[config.mk]
export PLATFORM = asap7
export DESIGN_NAME = trivium_uart_tx
export DESIGN_NICKNAME = d
export VERILOG_FILES = /design/src/rtl/trivium_uart_pkg.sv /design/src/rtl/trivium_uart_baud_gen.sv /design/src/rtl/trivium_uart_tx.sv
export SDC_FILE = /design/constraint.sdc
export NUM_CORES = 1
export LEC_CHECK = 0
export ABC_AREA = 1
export BUFFER_PORTS_ARGS = -buffer_cell BUFx4_ASAP7_75t_R
export CAP_MARGIN = 5
export CORE_MARGIN = 2
export CORE_UTILIZATION = 54
export CORNER = TC
export DETAILED_ROUTE_END_ITERATION = 12
export PLACE_DENSITY = 0.88
export SYNTH_ARGS = -nofsm -noshare
export SYNTH_HDL_FRONTEND = slang
export SYNTH_SLANG_ARGS = --single-unit
export TNS_END_PERCENT = 10
[constraint.sdc]
# times in ps, capacitances in fF
create_clock -name clk -period 240 [get_ports clk]
set_clock_uncertainty 10 [all_clocks]
set_input_delay 24 -clock clk [delete_from_list [all_inputs] [get_ports clk]]
set_output_delay 24 -clock clk [all_outputs]
set_load 5 [all_outputs]
[src/rtl/trivium_uart_pkg.sv]
// Shared UART definitions for the Trivium host link (transmit and receive paths).
// Optional parity is selected per build with `TRIVIUM_UART_TX_PARITY_EN.
package trivium_uart_pkg;

    localparam int DEFAULT_CLKS_PER_BIT = 87;
    localparam int UART_DATA_W          = 8;

    typedef enum logic [2:0] {
        ST_IDLE,
        ST_START,
        ST_DATA,
        ST_PARITY,
        ST_STOP
    } uart_state_e;

    function automatic logic even_parity(input logic [UART_DATA_W-1:0] d);
        return ^d;
    endfunction

endpackage

[src/rtl/trivium_uart_baud_gen.sv]
// Bit-period counter: counts 0..CLKS_PER_BIT-1 and flags the last cycle of each period.
// Holding i_clear keeps the counter at 0 so the first period after release is full length.
module trivium_uart_baud_gen #(
    parameter int CLKS_PER_BIT = 87
) (
    input  logic i_clk,
    input  logic i_rst,
    input  logic i_clear,
    output logic o_bit_tick
);

    localparam int CNT_W = (CLKS_PER_BIT > 2) ? $clog2(CLKS_PER_BIT) : 1;
    localparam logic [CNT_W-1:0] LAST = CNT_W'(CLKS_PER_BIT - 1);

    logic [CNT_W-1:0] r_cnt;

    always_ff @(posedge i_clk) begin
        if (i_rst || i_clear) begin
            r_cnt <= '0;
        end else if (r_cnt == LAST) begin
            r_cnt <= '0;
        end else begin
            r_cnt <= r_cnt + 1'b1;
        end
    end

    assign o_bit_tick = (r_cnt == LAST) && !i_clear;

endmodule

[src/rtl/trivium_uart_tx.sv]
// UART transmitter with a one-byte holding register feeding an LSB-first 8N1/8N2 serialiser.
// Define `TRIVIUM_UART_TX_PARITY_EN to insert an even-parity bit after data bit 7.
module trivium_uart_tx
    import trivium_uart_pkg::*;
#(
    parameter int CLKS_PER_BIT = DEFAULT_CLKS_PER_BIT,
    parameter int STOP_BITS    = 1
) (
    input  logic                   clk,
    input  logic                   rst,
    input  logic [UART_DATA_W-1:0] tx_data,
    input  logic                   tx_valid,
    output logic                   tx_ready,
    output logic                   tx,
    output logic                   tx_busy,
    output logic                   tx_done
);

    uart_state_e            r_state;
    logic [UART_DATA_W-1:0] r_hold;
    logic                   r_hold_full;
    logic [UART_DATA_W-1:0] r_shift;
    logic [2:0]             r_bit_idx;
    logic                   r_stop_idx;
    logic                   r_tx;
    logic                   r_busy;
    logic                   r_done;
`ifdef TRIVIUM_UART_TX_PARITY_EN
    logic                   r_parity;
`endif

    logic w_tick;
    logic w_clear;
    logic w_accept;
    logic w_last_stop;
    logic w_load;

    assign w_clear     = (r_state == ST_IDLE);
    assign w_accept    = tx_valid && !r_hold_full;
    assign w_last_stop = (r_stop_idx == 1'(STOP_BITS - 1));
    // The held byte moves into the shifter either from idle or straight off the last stop bit.
    assign w_load      = r_hold_full &&
                         ((r_state == ST_IDLE) ||
                          (r_state == ST_STOP && w_tick && w_last_stop));

    trivium_uart_baud_gen #(
        .CLKS_PER_BIT(CLKS_PER_BIT)
    ) u_baud (
        .i_clk      (clk),
        .i_rst      (rst),
        .i_clear    (w_clear),
        .o_bit_tick (w_tick)
    );

    always_ff @(posedge clk) begin
        if (rst) begin
            r_state     <= ST_IDLE;
            r_hold      <= '0;
            r_hold_full <= 1'b0;
            r_shift     <= '0;
            r_bit_idx   <= '0;
            r_stop_idx  <= 1'b0;
            r_tx        <= 1'b1;
            r_busy      <= 1'b0;
            r_done      <= 1'b0;
`ifdef TRIVIUM_UART_TX_PARITY_EN
            r_parity    <= 1'b0;
`endif
        end else begin
            r_done <= 1'b0;

            if (w_accept) begin
                r_hold      <= tx_data;
                r_hold_full <= 1'b1;
            end else if (w_load) begin
                r_hold_full <= 1'b0;
            end

            if (w_load) begin
                r_shift <= r_hold;
`ifdef TRIVIUM_UART_TX_PARITY_EN
                r_parity <= even_parity(r_hold);
`endif
            end

            case (r_state)
                ST_IDLE: begin
                    if (r_hold_full) begin
                        r_tx    <= 1'b0;
                        r_busy  <= 1'b1;
                        r_state <= ST_START;
                    end
                end
                ST_START: begin
                    if (w_tick) begin
                        r_tx      <= r_shift[0];
                        r_bit_idx <= '0;
                        r_state   <= ST_DATA;
                    end
                end
                ST_DATA: begin
                    if (w_tick) begin
                        if (r_bit_idx == 3'd7) begin
`ifdef TRIVIUM_UART_TX_PARITY_EN
                            r_tx       <= r_parity;
                            r_state    <= ST_PARITY;
`else
                            r_tx       <= 1'b1;
                            r_stop_idx <= 1'b0;
                            r_state    <= ST_STOP;
`endif
                        end else begin
                            r_shift   <= r_shift >> 1;
                            r_tx      <= r_shift[1];
                            r_bit_idx <= r_bit_idx + 3'd1;
                        end
                    end
                end
`ifdef TRIVIUM_UART_TX_PARITY_EN
                ST_PARITY: begin
                    if (w_tick) begin
                        r_tx       <= 1'b1;
                        r_stop_idx <= 1'b0;
                        r_state    <= ST_STOP;
                    end
                end
`endif
                ST_STOP: begin
                    if (w_tick) begin
                        if (w_last_stop) begin
                            r_done <= 1'b1;
                            if (r_hold_full) begin
                                r_tx    <= 1'b0;
                                r_state <= ST_START;
                            end else begin
                                r_tx    <= 1'b1;
                                r_busy  <= 1'b0;
                                r_state <= ST_IDLE;
                            end
                        end else begin
                            r_stop_idx <= 1'b1;
                        end
                    end
                end
                default: begin
                    r_tx    <= 1'b1;
                    r_busy  <= 1'b0;
                    r_state <= ST_IDLE;
                end
            endcase
        end
    end

    assign tx_ready = !r_hold_full;
    assign tx       = r_tx;
    assign tx_busy  = r_busy;
    assign tx_done  = r_done;

endmodule
==> qor.csv, run 1 <==
stage,metric,value,unit
worst_setup_path,critical path peak fanout,7,
cts,H-tree depth,2,
cts,"Reg clk slew, reported paths",31,ps
placement,hpwl dp,355,µm
timing,RSZ-0062 raised after global routing,yes,
route,initial drt markers,28,
timing,fin crit share,105,%
placement,GP Congestion,0.555,
cells_and_area,Non-Filler Instances,330,
cts,clock latency on the worst-skew pair,52,ps
job,maxcap violations,0,
worst_setup_path,Worst Setup Path Type,reg -> reg,
placement,Buffers on Ports,14,
cells_and_area,most frequent cells in the layout,"43 x BUFx3, 32 x NAND2x1, 31 x DFFHQNx1",
placement,pre-CTS setup slack,-17.2,ps
floorplan,Rows,25,
floorplan,Die X,10.9,µm
cells_and_area,Layout area overhead,34.3,%
run_status,outcome,finished with violations,
power_and_ir_drop,clock power share,13.4,%
cells_and_area,post-layout util,75.1,%
timing,TNS Setup,-135,ps
cells_and_area,Fillers,209,
logic_synthesis,"Seq/Total Area, Yosys",37.2,%
worst_setup_path,CP Launch Type,flop,
power_and_ir_drop,P_leak,34.1,nW
grt,largest net degree at the start of global routing,17,
timing,Period minus WS final,253,ps
worst_setup_path,WP data arrival,290,ps
grt,M4 Use GR,1.88,%
cts,deepest clock path buffer count,2,
worst_setup_path,Critical Path End Type,flop,
grt,vias in the first global route,1872,
power_and_ir_drop,combinational power share,54.1,%
timing,Hold WS,6.46,ps
grt,Tot GR Track Use,5.09,%
route,Vias/cell,5.65,
timing,Setup WS post-layout,-12.6,ps
power_and_ir_drop,VDD IR max,5.13,mV
floorplan,Core ar.,46.3,µm²
timing,Final Max Slew Viols,0,
cells_and_area,Nets,290,
timing,final setup fails,15,
cells_and_area,"most common cell after layout, fill and taps aside",BUFx3,
logic_synthesis,Post-Syn Area,25.9,µm²
run_status,failing checks,negative setup slack,
power_and_ir_drop,Flop pwr share,32.5,%
cts,CTS root buf,BUFx2,
cells_and_area,number of diodes,0,
power_and_ir_drop,Net Sw Frac,40.5,%
route,vias,1864,
timing,Max-slew headroom,78.3,%
worst_hold_path,HP Class,in -> reg,
timing,Max Clk Rate,3960,MHz
logic_synthesis,syn avg cell area,0.126,µm²
placement,cell count after placement,308,
grt,M3 usage,10.7,%
grt,global-route wire length before repair,811,µm
floorplan,initial core utilization,55.9,%
floorplan,I/O pins,15,
timing,Worst-Margin Slew,69.3,ps
grt,most used routing layer,M3,
power_and_ir_drop,NetSw,0.273,mW
logic_synthesis,synthesis-stage register bit count,33,
power_and_ir_drop,Internal Power,0.402,mW
grt,GRT overflow,0,
floorplan,die area,119,µm²
cells_and_area,share of cells above drive strength 1,45.0,%
cts,CTS tree,built,
cts,total CTS buffers,5,
route,WL final,473,µm
cts,Clock Sinks,33,
power_and_ir_drop,Cell Pwr Density,19400,nW/µm²
route,drt wl/cell,1.43,µm
logic_synthesis,synth unique cells,22,
logic_synthesis,number of warnings issued by yosys,1,
logic_synthesis,Syn Inst Count,206,
worst_setup_path,"Req. time, crit path",278,ps
route,DRC errors left,0,
route,drt pass-1 iters,4,
timing,final hold violations,0,
logic_synthesis,syn nets,217,
floorplan,Die H,10.9,µm
grt,GR Util M2,10.2,%
route,number of routed nets with antenna violations,0,
==> stage by stage <==
step	power, mW	area, µm²
5_1_grt	0.699	34.7
2_1_floorplan	0.435	26.0
4_1_cts	0.665	34.4
3_5_place_dp	0.551	32.4
3_3_place_gp	0.547	32.4
6_report	0.676	34.7
==> registers in the layout, summed over array words and instances (netlist names) <==
| signal | count |
|---|---|
| r_shift | 8 |
| r_bit_idx | 3 |
| r_hold_full | 1 |
| tx_done | 1 |
| tx | 1 |
| r_hold | 8 |
| u_baud.r_cnt | 7 |
| r_state | 3 |
| tx_busy | 1 |
==> per-layer routing <==
metal  vias up  wire, µm
M7           -         0
M6           0         0
M5           0        10
M4          13        43
M3          79       249
M2         974       170
M1         798         -
==> critical path: stages, from the launching register on <==
cell      delay [ps]
DFFHQNx2          83
BUFx6f            28
NAND2x2           13
NOR2x2            18
NAND2x2           17
AOI21x1           21
BUFx6f            30
AOI21x1           15
AOI21x1           11
==> final timing paths <==
path	depth (start not counted)	slack [ps]	to	start
worst max-delay path	8	-13	r_shift[3]	r_state[1]
worst min-delay path	3	6	r_hold_full	tx_valid
worst max register to register	8	-13	r_shift[3]	r_state[1]
worst min register to register	1	43	r_shift[7]	r_hold[7]
==> power groups by stage <==
stage          logic (mW)  clock network (mW)  registers, mW
5_1_grt             0.380              0.0973          0.221
2_1_floorplan       0.205                   0          0.230
6_report            0.366              0.0905          0.220
3_3_place_gp        0.319                   0          0.227
4_1_cts             0.354              0.0913          0.220
3_5_place_dp        0.323                   0          0.228
==> layout make-up <==
cell class                      count  area (µm²)  area share (%)
Clock buffer                        7       0.554            1.59
Clock inverter                      1      0.0729           0.210
Timing Repair Buffer               70        6.47            18.6
Tap cell                           50        1.46            4.20
Inverter                           38        1.88            5.41
Sequential cell                    33        9.65            27.8
Multi-Input combinational cell    131        14.7            42.2
==> Yosys cell counts, drive strengths merged <==
cell | number | area, µm²
NAND2 | 39 | 3.70
INV | 38 | 1.82
DFFHQN | 33 | 9.62
AOI21 | 28 | 3.27
NOR2 | 16 | 1.69
AND3 | 13 | 1.14
OA211 | 8 | 0.933
OAI21 | 7 | 0.816
AND2 | 5 | 0.437
AO21 | 4 | 0.350
BUF | 4 | 0.292
NAND3 | 3 | 0.612
AOI22 | 2 | 0.292
OR3 | 2 | 0.175
XOR2 | 2 | 0.321
NOR3 | 1 | 0.292
OA21 | 1 | 0.102
==> kinds of logic after synthesis <==
| kind of cell | share of synthesized area, % |
|---|---|
| buffers and inverters | 8.17 |
| AND/OR/NAND/NOR | 31.1 |
| flip-flops | 37.2 |
| AO/OA/AOI/OAI | 22.3 |
| XOR/XNOR | 1.24 |
==> timing repair <==
action | CTS | global route
pin swaps | 15 | 11
setup buffers | 4 | 2
gates resized for setup | 11 | 2
setup endpoints to repair | 23 | 24
endpoints found under the hold margin | 8 | 0
hold buffers | 8 | 0
No activity file was read; power rests on OpenSTA's default activity.
==> run 2: changes to the inputs <==
--- a/config.mk
+++ b/config.mk
@@ -8,7 +8,6 @@
 export ABC_AREA = 1
 export BUFFER_PORTS_ARGS = -buffer_cell BUFx4_ASAP7_75t_R
 export CAP_MARGIN = 5
-export CORE_MARGIN = 2
 export CORE_UTILIZATION = 54
 export CORNER = TC
 export DETAILED_ROUTE_END_ITERATION = 12
==> qor.csv, run 2 (same netlist as run 1, synthesis figures left out) <==
stage,metric,value,unit,change
floorplan,initial core utilization,55.9,%,unchanged
placement,GP Congestion,0.484,,-13%
route,vias,1814,,-2.7%
worst_setup_path,"slowest stage cell, crit path",DFFHQNx1,,
worst_setup_path,Worst path most repeated cell,AOI21x1,,
floorplan,Core ar.,46.3,µm²,unchanged
power_and_ir_drop,P_leak,32.7,nW,-4.1%
cells_and_area,Nets,285,,-1.7%
cells_and_area,number of diodes,0,,unchanged
job,maxcap violations,0,,unchanged
cts,H-tree depth,2,,unchanged
grt,vias in the first global route,1792,,-4.3%
worst_setup_path,WP data arrival,280,ps,-10 ps
worst_setup_path,"Req. time, crit path",267,ps,-10 ps
grt,largest net degree at the start of global routing,17,,unchanged
worst_setup_path,critical path peak fanout,4,,-3
run_status,failing checks,negative setup slack,,
cts,CTS tree,built,,
worst_setup_path,"slowest stage delay, CP",72,ps,-10 ps
cells_and_area,share of cells above drive strength 1,41.8,%,-3.2 points
timing,Worst-Margin Slew,62.9,ps,-6.43 ps
cts,total CTS buffers,5,,unchanged
cts,"Reg clk slew, reported paths",33,ps,about the same
grt,Tot GR Track Use,7.57,%,+2.5 points
worst_setup_path,Critical Path End Type,flop,,
timing,TNS Setup,-154,ps,-18.8 ps
route,drt wl/cell,1.34,µm,-6.4%
cts,clock latency on the worst-skew pair,52,ps,about the same
power_and_ir_drop,Cell Pwr Density,19000,nW/µm²,-2.4%
placement,"Cell Area, Placed",32.3,µm²,-0.27%
power_and_ir_drop,VDD IR max,5.28,mV,+2.9%
grt,GRT overflow,0,,unchanged
timing,Setup WS post-layout,-12.8,ps,-0.207 ps
cells_and_area,"most common cell after layout, fill and taps aside",BUFx3,,
worst_setup_path,family with the most delay on the worst path,flip-flops,,
route,DR WL M4,29,µm,-33%
timing,Final Max Slew Viols,0,,unchanged
floorplan,I/O pins,15,,unchanged
worst_setup_path,CP Launch Type,flop,,
timing,Max-slew headroom,80.3,%,+2.0 points
route,M3 WL,228,µm,-8.4%
route,Vias/cell,5.58,,-1.2%
route,DRC errors left,0,,unchanged
cells_and_area,most frequent cells in the layout,"39 x BUFx3, 33 x NAND2x1, 31 x DFFHQNx1",,
cells_and_area,Layout area overhead,30.9,%,
placement,Buffers on Ports,14,,unchanged
grt,global-route wire length before repair,744,µm,-8.3%
route,initial drt markers,24,,-14%
cts,CTS root buf,BUFx2,,
cts,deepest clock path buffer count,2,,unchanged
timing,final setup fails,19,,+4
worst_hold_path,HP Class,in -> reg,,
floorplan,Die X,8.92,µm,-18%
power_and_ir_drop,"Power, Total",0.642,mW,-4.9%
timing,fin crit share,105,%,about the same
route,drt pass-1 iters,3,,-1
timing,Max Clk Rate,3960,MHz,about the same
cells_and_area,post-layout util,73.1,%,-1.9 points
route,number of routed nets with antenna violations,0,,unchanged
worst_setup_path,critical-path cell list,INVx3 > NAND3x2 > BUFx6f > NOR2x2 > NAND2x2 > AOI21x1 > BUFx3 > AOI21x1 > AOI21x1,,
cells_and_area,fin area,33.9,µm²,-2.6%
floorplan,die area,79.6,µm²,-33%
timing,Period minus WS final,253,ps,+0.207 ps
timing,final hold violations,0,,unchanged
floorplan,Die H,8.92,µm,-18%
route,WL final,436,µm,-7.8%
cts,Clock Sinks,33,,unchanged
worst_setup_path,Worst Setup Path Type,reg -> reg,,
cells_and_area,biggest regs,"r_hold x8, r_shift x8, u_baud.r_cnt x7",,
run_status,outcome,finished with violations,,
floorplan,Rows,25,,unchanged
placement,hpwl dp,334,µm,-5.8%
route,uppermost routed layer,M5,,
timing,RSZ-0062 raised after global routing,yes,,
worst_setup_path,Crit path buffers/inverters,3,,+1
route,M2 WL,165,µm,-2.9%
## run 2: cell count changes in the layout (fill, tap and decap cells not counted)
cell / before / now
NAND2x2: 7 / 6
BUFx3: 43 / 39
AND2x4: 2 / 1
AND3x2: 0 / 1
AND2x2: 3 / 4
INVx2: 9 / 7
NAND2x1: 32 / 33
NOR2x2: 8 / 5
AND3x4: 1 / 0
BUFx4f: 2 / 1
INVx1: 26 / 28
NOR2x1: 8 / 11
## run 2: per-stage QoR
stage	setup slack (ps)	cells	hold WS [ps]
final	-12.8	325	8.68
after CTS	-14.6	323	7.20
after global placement	-13.0	307	44.0
after floorplan	-26.3	206	33.4
after detailed placement	-16.8	307	45.1
after global routing	-21.3	325	2.94
## run 2: layout make-up
| cell class | count | area (µm²) |
|---|---|---|
| clock buffers | 7 | 0.554 |
| inverters | 38 | 1.85 |
| fillers | 233 | 12.4 |
| repair buffers | 65 | 6.01 |
| flip-flops and latches | 33 | 9.65 |
| well taps | 50 | 1.46 |
| clock inverters | 1 | 0.0729 |
| multi-input cells | 131 | 14.3 |
## run 2: path summary, 6_finish.rpt
kind                                       from     endpoint  slack (ps)  depth (start not counted)
worst max register to register  u_baud.r_cnt[4]   r_shift[2]         -13                          9
worst min register to register        r_hold[7]   r_shift[7]          44                          1
worst min-delay path                   tx_valid  r_hold_full           9                          3
worst max-delay path            u_baud.r_cnt[4]   r_shift[2]         -13                          9
## run 2: tightest hold or removal path: cells and delay by family
| kind | cells | cell delay [ps] |
|---|---|---|
| AOI/OAI and AO/OA | 1 | 23 |
| buffers and inverters | 1 | 23 |
| and+or+nand+nor | 1 | 18 |
## run 2: where the power goes
part / switching [mW] / internal, mW
Combinational: 0.181 / 0.152
Clock: 0.0548 / 0.0345
Sequential: 0.0206 / 0.199
## run 2: what timing repair did
item,in CTS,in global routing
resized for setup,4,2
cloned,0,1
hold buffers,8,0
setup buffers,0,1
hold endpoints to repair,8,0
pin swaps,4,4
endpoints found under the setup margin,22,24
## run 2: routing by layer
| layer | vias up | GRT usage (%) |
|---|---|---|
| M2 | 954 | 15.1 |
| M7 | - | 0 |
| M1 | 788 | - |
| M5 | 0 | 3.30 |
| M3 | 57 | 15.8 |
| M6 | 0 | 0 |
| M4 | 15 | 2.52 |
==> run 3: changes to the inputs <==
--- a/config.mk
+++ b/config.mk
@@ -5,13 +5,13 @@
 export SDC_FILE = /design/constraint.sdc
 export NUM_CORES = 1
 export LEC_CHECK = 0
-export ABC_AREA = 1
 export BUFFER_PORTS_ARGS = -buffer_cell BUFx4_ASAP7_75t_R
 export CAP_MARGIN = 5
-export CORE_UTILIZATION = 54
+export CORE_UTILIZATION = 53
 export CORNER = TC
 export DETAILED_ROUTE_END_ITERATION = 12
-export PLACE_DENSITY = 0.88
+export PLACE_DENSITY = 0.87
+export SLEW_MARGIN = 20
 export SYNTH_ARGS = -nofsm -noshare
 export SYNTH_HDL_FRONTEND = slang
 export SYNTH_SLANG_ARGS = --single-unit
==> qor.csv, run 3 <==
stage,metric,value,unit,change
run_status,outcome,finished with violations,,
run_status,failing checks,negative setup slack,,
route,drt pass-1 iters,4,,+1
grt,Tot GR Track Use,7.26,%,-0.31 points
cts,deepest clock path buffer count,2,,unchanged
route,drt wl/cell,1.46,µm,+8.5%
placement,Buffers on Ports,14,,unchanged
logic_synthesis,Post-Syn Area,24.8,µm²,-4.2%
cells_and_area,register area,9.64,µm²,-0.15%
cts,CTS root buf,BUFx2,,
logic_synthesis,Post-synth ARST share,0,%,unchanged
cells_and_area,Layout area overhead,27.7,%,
worst_setup_path,Worst Setup Path Type,reg -> reg,,
cts,clock latency on the worst-skew pair,53,ps,about the same
route,Vias/cell,6.27,,+12%
route,vias,1844,,+1.7%
timing,Worst-Margin Slew,85.6,ps,+22.7 ps
logic_synthesis,most area-hungry cell type in the Yosys netlist,DFFHQNx1,,
timing,Max-slew headroom,73.3,%,-7.1 points
worst_setup_path,critical path peak fanout,7,,+3
timing,RSZ-0062 raised after global routing,yes,,
timing,TNS Setup,-25.1,ps,+129 ps
power_and_ir_drop,P_leak,30.9,nW,-5.7%
logic_synthesis,syn avg cell area,0.130,µm²,+3.8%
timing,Hold WS,6.62,ps,-2.06 ps
logic_synthesis,synth unique cells,30,,+36%
cells_and_area,fin area,31.6,µm²,-6.5%
logic_synthesis,"Top FF cell, synth",DFFHQNx1,,
cts,"Reg clk slew, reported paths",34,ps,about the same
cts,H-tree depth,2,,unchanged
floorplan,I/O pins,15,,unchanged
cts,Post-CTS Setup Bufs,0,,unchanged
floorplan,die area,78.1,µm²,-1.9%
route,WL final,428,µm,-1.8%
route,DR WL M4,37,µm,+28%
route,number of routed nets with antenna violations,0,,unchanged
logic_synthesis,number of warnings issued by yosys,1,,unchanged
logic_synthesis,synthesis-stage register bit count,33,,unchanged
timing,Final Max Slew Viols,0,,unchanged
route,DRC errors left,0,,unchanged
cells_and_area,share of cells above drive strength 1,44.7,%,+2.9 points
cells_and_area,biggest regs,"r_hold x8, r_shift x8, u_baud.r_cnt x7",,
cells_and_area,Multi-input gate area,13.5,µm²,-5.2%
placement,GP Congestion,0.521,,+7.6%
floorplan,Core ar.,45.9,µm²,-0.79%
logic_synthesis,dominant cells by area after synthesis,"DFFHQNx1 39%, OA211x2 8.0%, AND3x1 7.4%",,
job,maxcap violations,0,,unchanged
cells_and_area,"most common cell after layout, fill and taps aside",DFFHQNx1,,
placement,hpwl dp,315,µm,-5.7%
worst_setup_path,r2r worst-path depth,5,,-4
cells_and_area,Nets,254,,-11%
worst_hold_path,hold depth,4,,+1
logic_synthesis,Synth top area share,38.8,%,+1.6 points
timing,final setup fails,7,,-12
cells_and_area,number of diodes,0,,unchanged
cts,Clock Sinks,33,,unchanged
placement,pre-CTS setup slack,-2.49,ps,+14.3 ps
floorplan,Die H,8.84,µm,-0.94%
logic_synthesis,syn nets,201,,-7.4%
power_and_ir_drop,Cell Pwr Density,11700,nW/µm²,-38%
cts,total CTS buffers,5,,unchanged
floorplan,initial core utilization,53.9,%,-1.9 points
grt,global-route wire length before repair,721,µm,-3.1%
grt,GRT overflow,0,,unchanged
grt,vias in the first global route,1698,,-5.2%
cells_and_area,Fillers,226,,-3.0%
timing,final hold violations,0,,unchanged
cts,CTS tree,built,,
logic_synthesis,leading cell types by count after synthesis,"33 x DFFHQNx1, 26 x INVx1, 21 x AND3x1",,
placement,"Cell Area, Placed",29.6,µm²,-8.3%
timing,Max Clk Rate,4090,MHz,+3.3%
worst_setup_path,WP data arrival,286,ps,+6 ps
logic_synthesis,"Seq/Total Area, Yosys",38.8,%,+1.6 points
worst_setup_path,Critical Path End Type,flop,,
timing,Period minus WS final,245,ps,-8.06 ps
power_and_ir_drop,VDD IR max,2.52,mV,-52%
worst_hold_path,HP Class,in -> reg,,
timing,Setup WS post-layout,-4.76,ps,+8.06 ps
route,initial drt markers,18,,-25%
worst_setup_path,"Req. time, crit path",282,ps,+14 ps
cells_and_area,most frequent cells in the layout,"32 x DFFHQNx1, 28 x BUFx3, 26 x INVx1",,
logic_synthesis,Syn Inst Count,190,,-7.8%
worst_setup_path,CP Launch Type,flop,,
timing,fin crit share,102,%,-3.4 points
route,M2 WL,162,µm,-1.8%
logic_synthesis,cell with the most instances after synthesis,DFFHQNx1,,
grt,largest net degree at the start of global routing,17,,unchanged
floorplan,Die X,8.84,µm,-0.94%
floorplan,Rows,25,,unchanged
route,M3 WL,217,µm,-4.8%
[run 3: worst max-delay path, cell delays in order (launching register included)]
cell and delay [ps]:
DFFHQNx1 64, INVx1 18, AND4x2 51, NAND3x1 27, OA211x2 44, AO221x1 31
[run 3: what timing repair did]
action | in CTS | in global routing
cloned | 0 | 1
endpoints found under the hold margin | 11 | 0
endpoints found under the setup margin | 8 | 13
hold buffers | 10 | 0
resized for setup | 2 | 2
pin swaps | 3 | 5
[run 3: layout make-up]
type                            instances  area share [%]
Sequential cell                        33            30.5
Clock buffer                            7            2.90
Clock inverter                          1           0.230
Tap cell                               50            4.61
Multi-Input combinational cell        123            42.7
Inverter                               26            3.59
Timing Repair Buffer                   54            15.5
[run 3: cells by family after synthesis]
kind of cell / count (synthesis) / share of synthesized area, %
flops: 33 / 38.8
xor+xnor: 2 / 1.29
compound gates: 48 / 24.3
simple gates: 72 / 27.7
buf+inv: 35 / 7.83
[run 3: where the power goes]
| group | switching, mW | total [mW] | internal (mW) |
|---|---|---|---|
| Combinational | 0.0288 | 0.0613 | 0.0325 |
| Clock | 0.0584 | 0.130 | 0.0716 |
| Sequential | 0.00561 | 0.178 | 0.173 |
| Total | 0.0928 | 0.370 | 0.277 |
[run 3: final timing paths]
path                  to  slack [ps]            start
max           r_shift[6]          -5  u_baud.r_cnt[2]
min          r_hold_full           7         tx_valid
max reg2reg   r_shift[6]          -5  u_baud.r_cnt[2]
min reg2reg   r_shift[7]          47        r_hold[7]
[run 3: layer usage]
layer | share of wire (%) | track usage (%) | vias up
M2 | 38 | 15.2 | 974
M7 | 0 | 0 | -
M3 | 51 | 14.9 | 89
M6 | 0 | 0 | 0
M5 | 2.6 | 2.90 | 0
M1 | - | - | 769
M4 | 8.6 | 2.18 | 12
[run 3: through the flow]
stage,util [%],instances,total power [mW]
finish,68.9,294,0.370
floorplan,-,190,0.228
detailed placement,64.5,275,0.244
global placement,64.5,275,0.243
global route,68.9,294,0.378
CTS,68.3,293,0.371
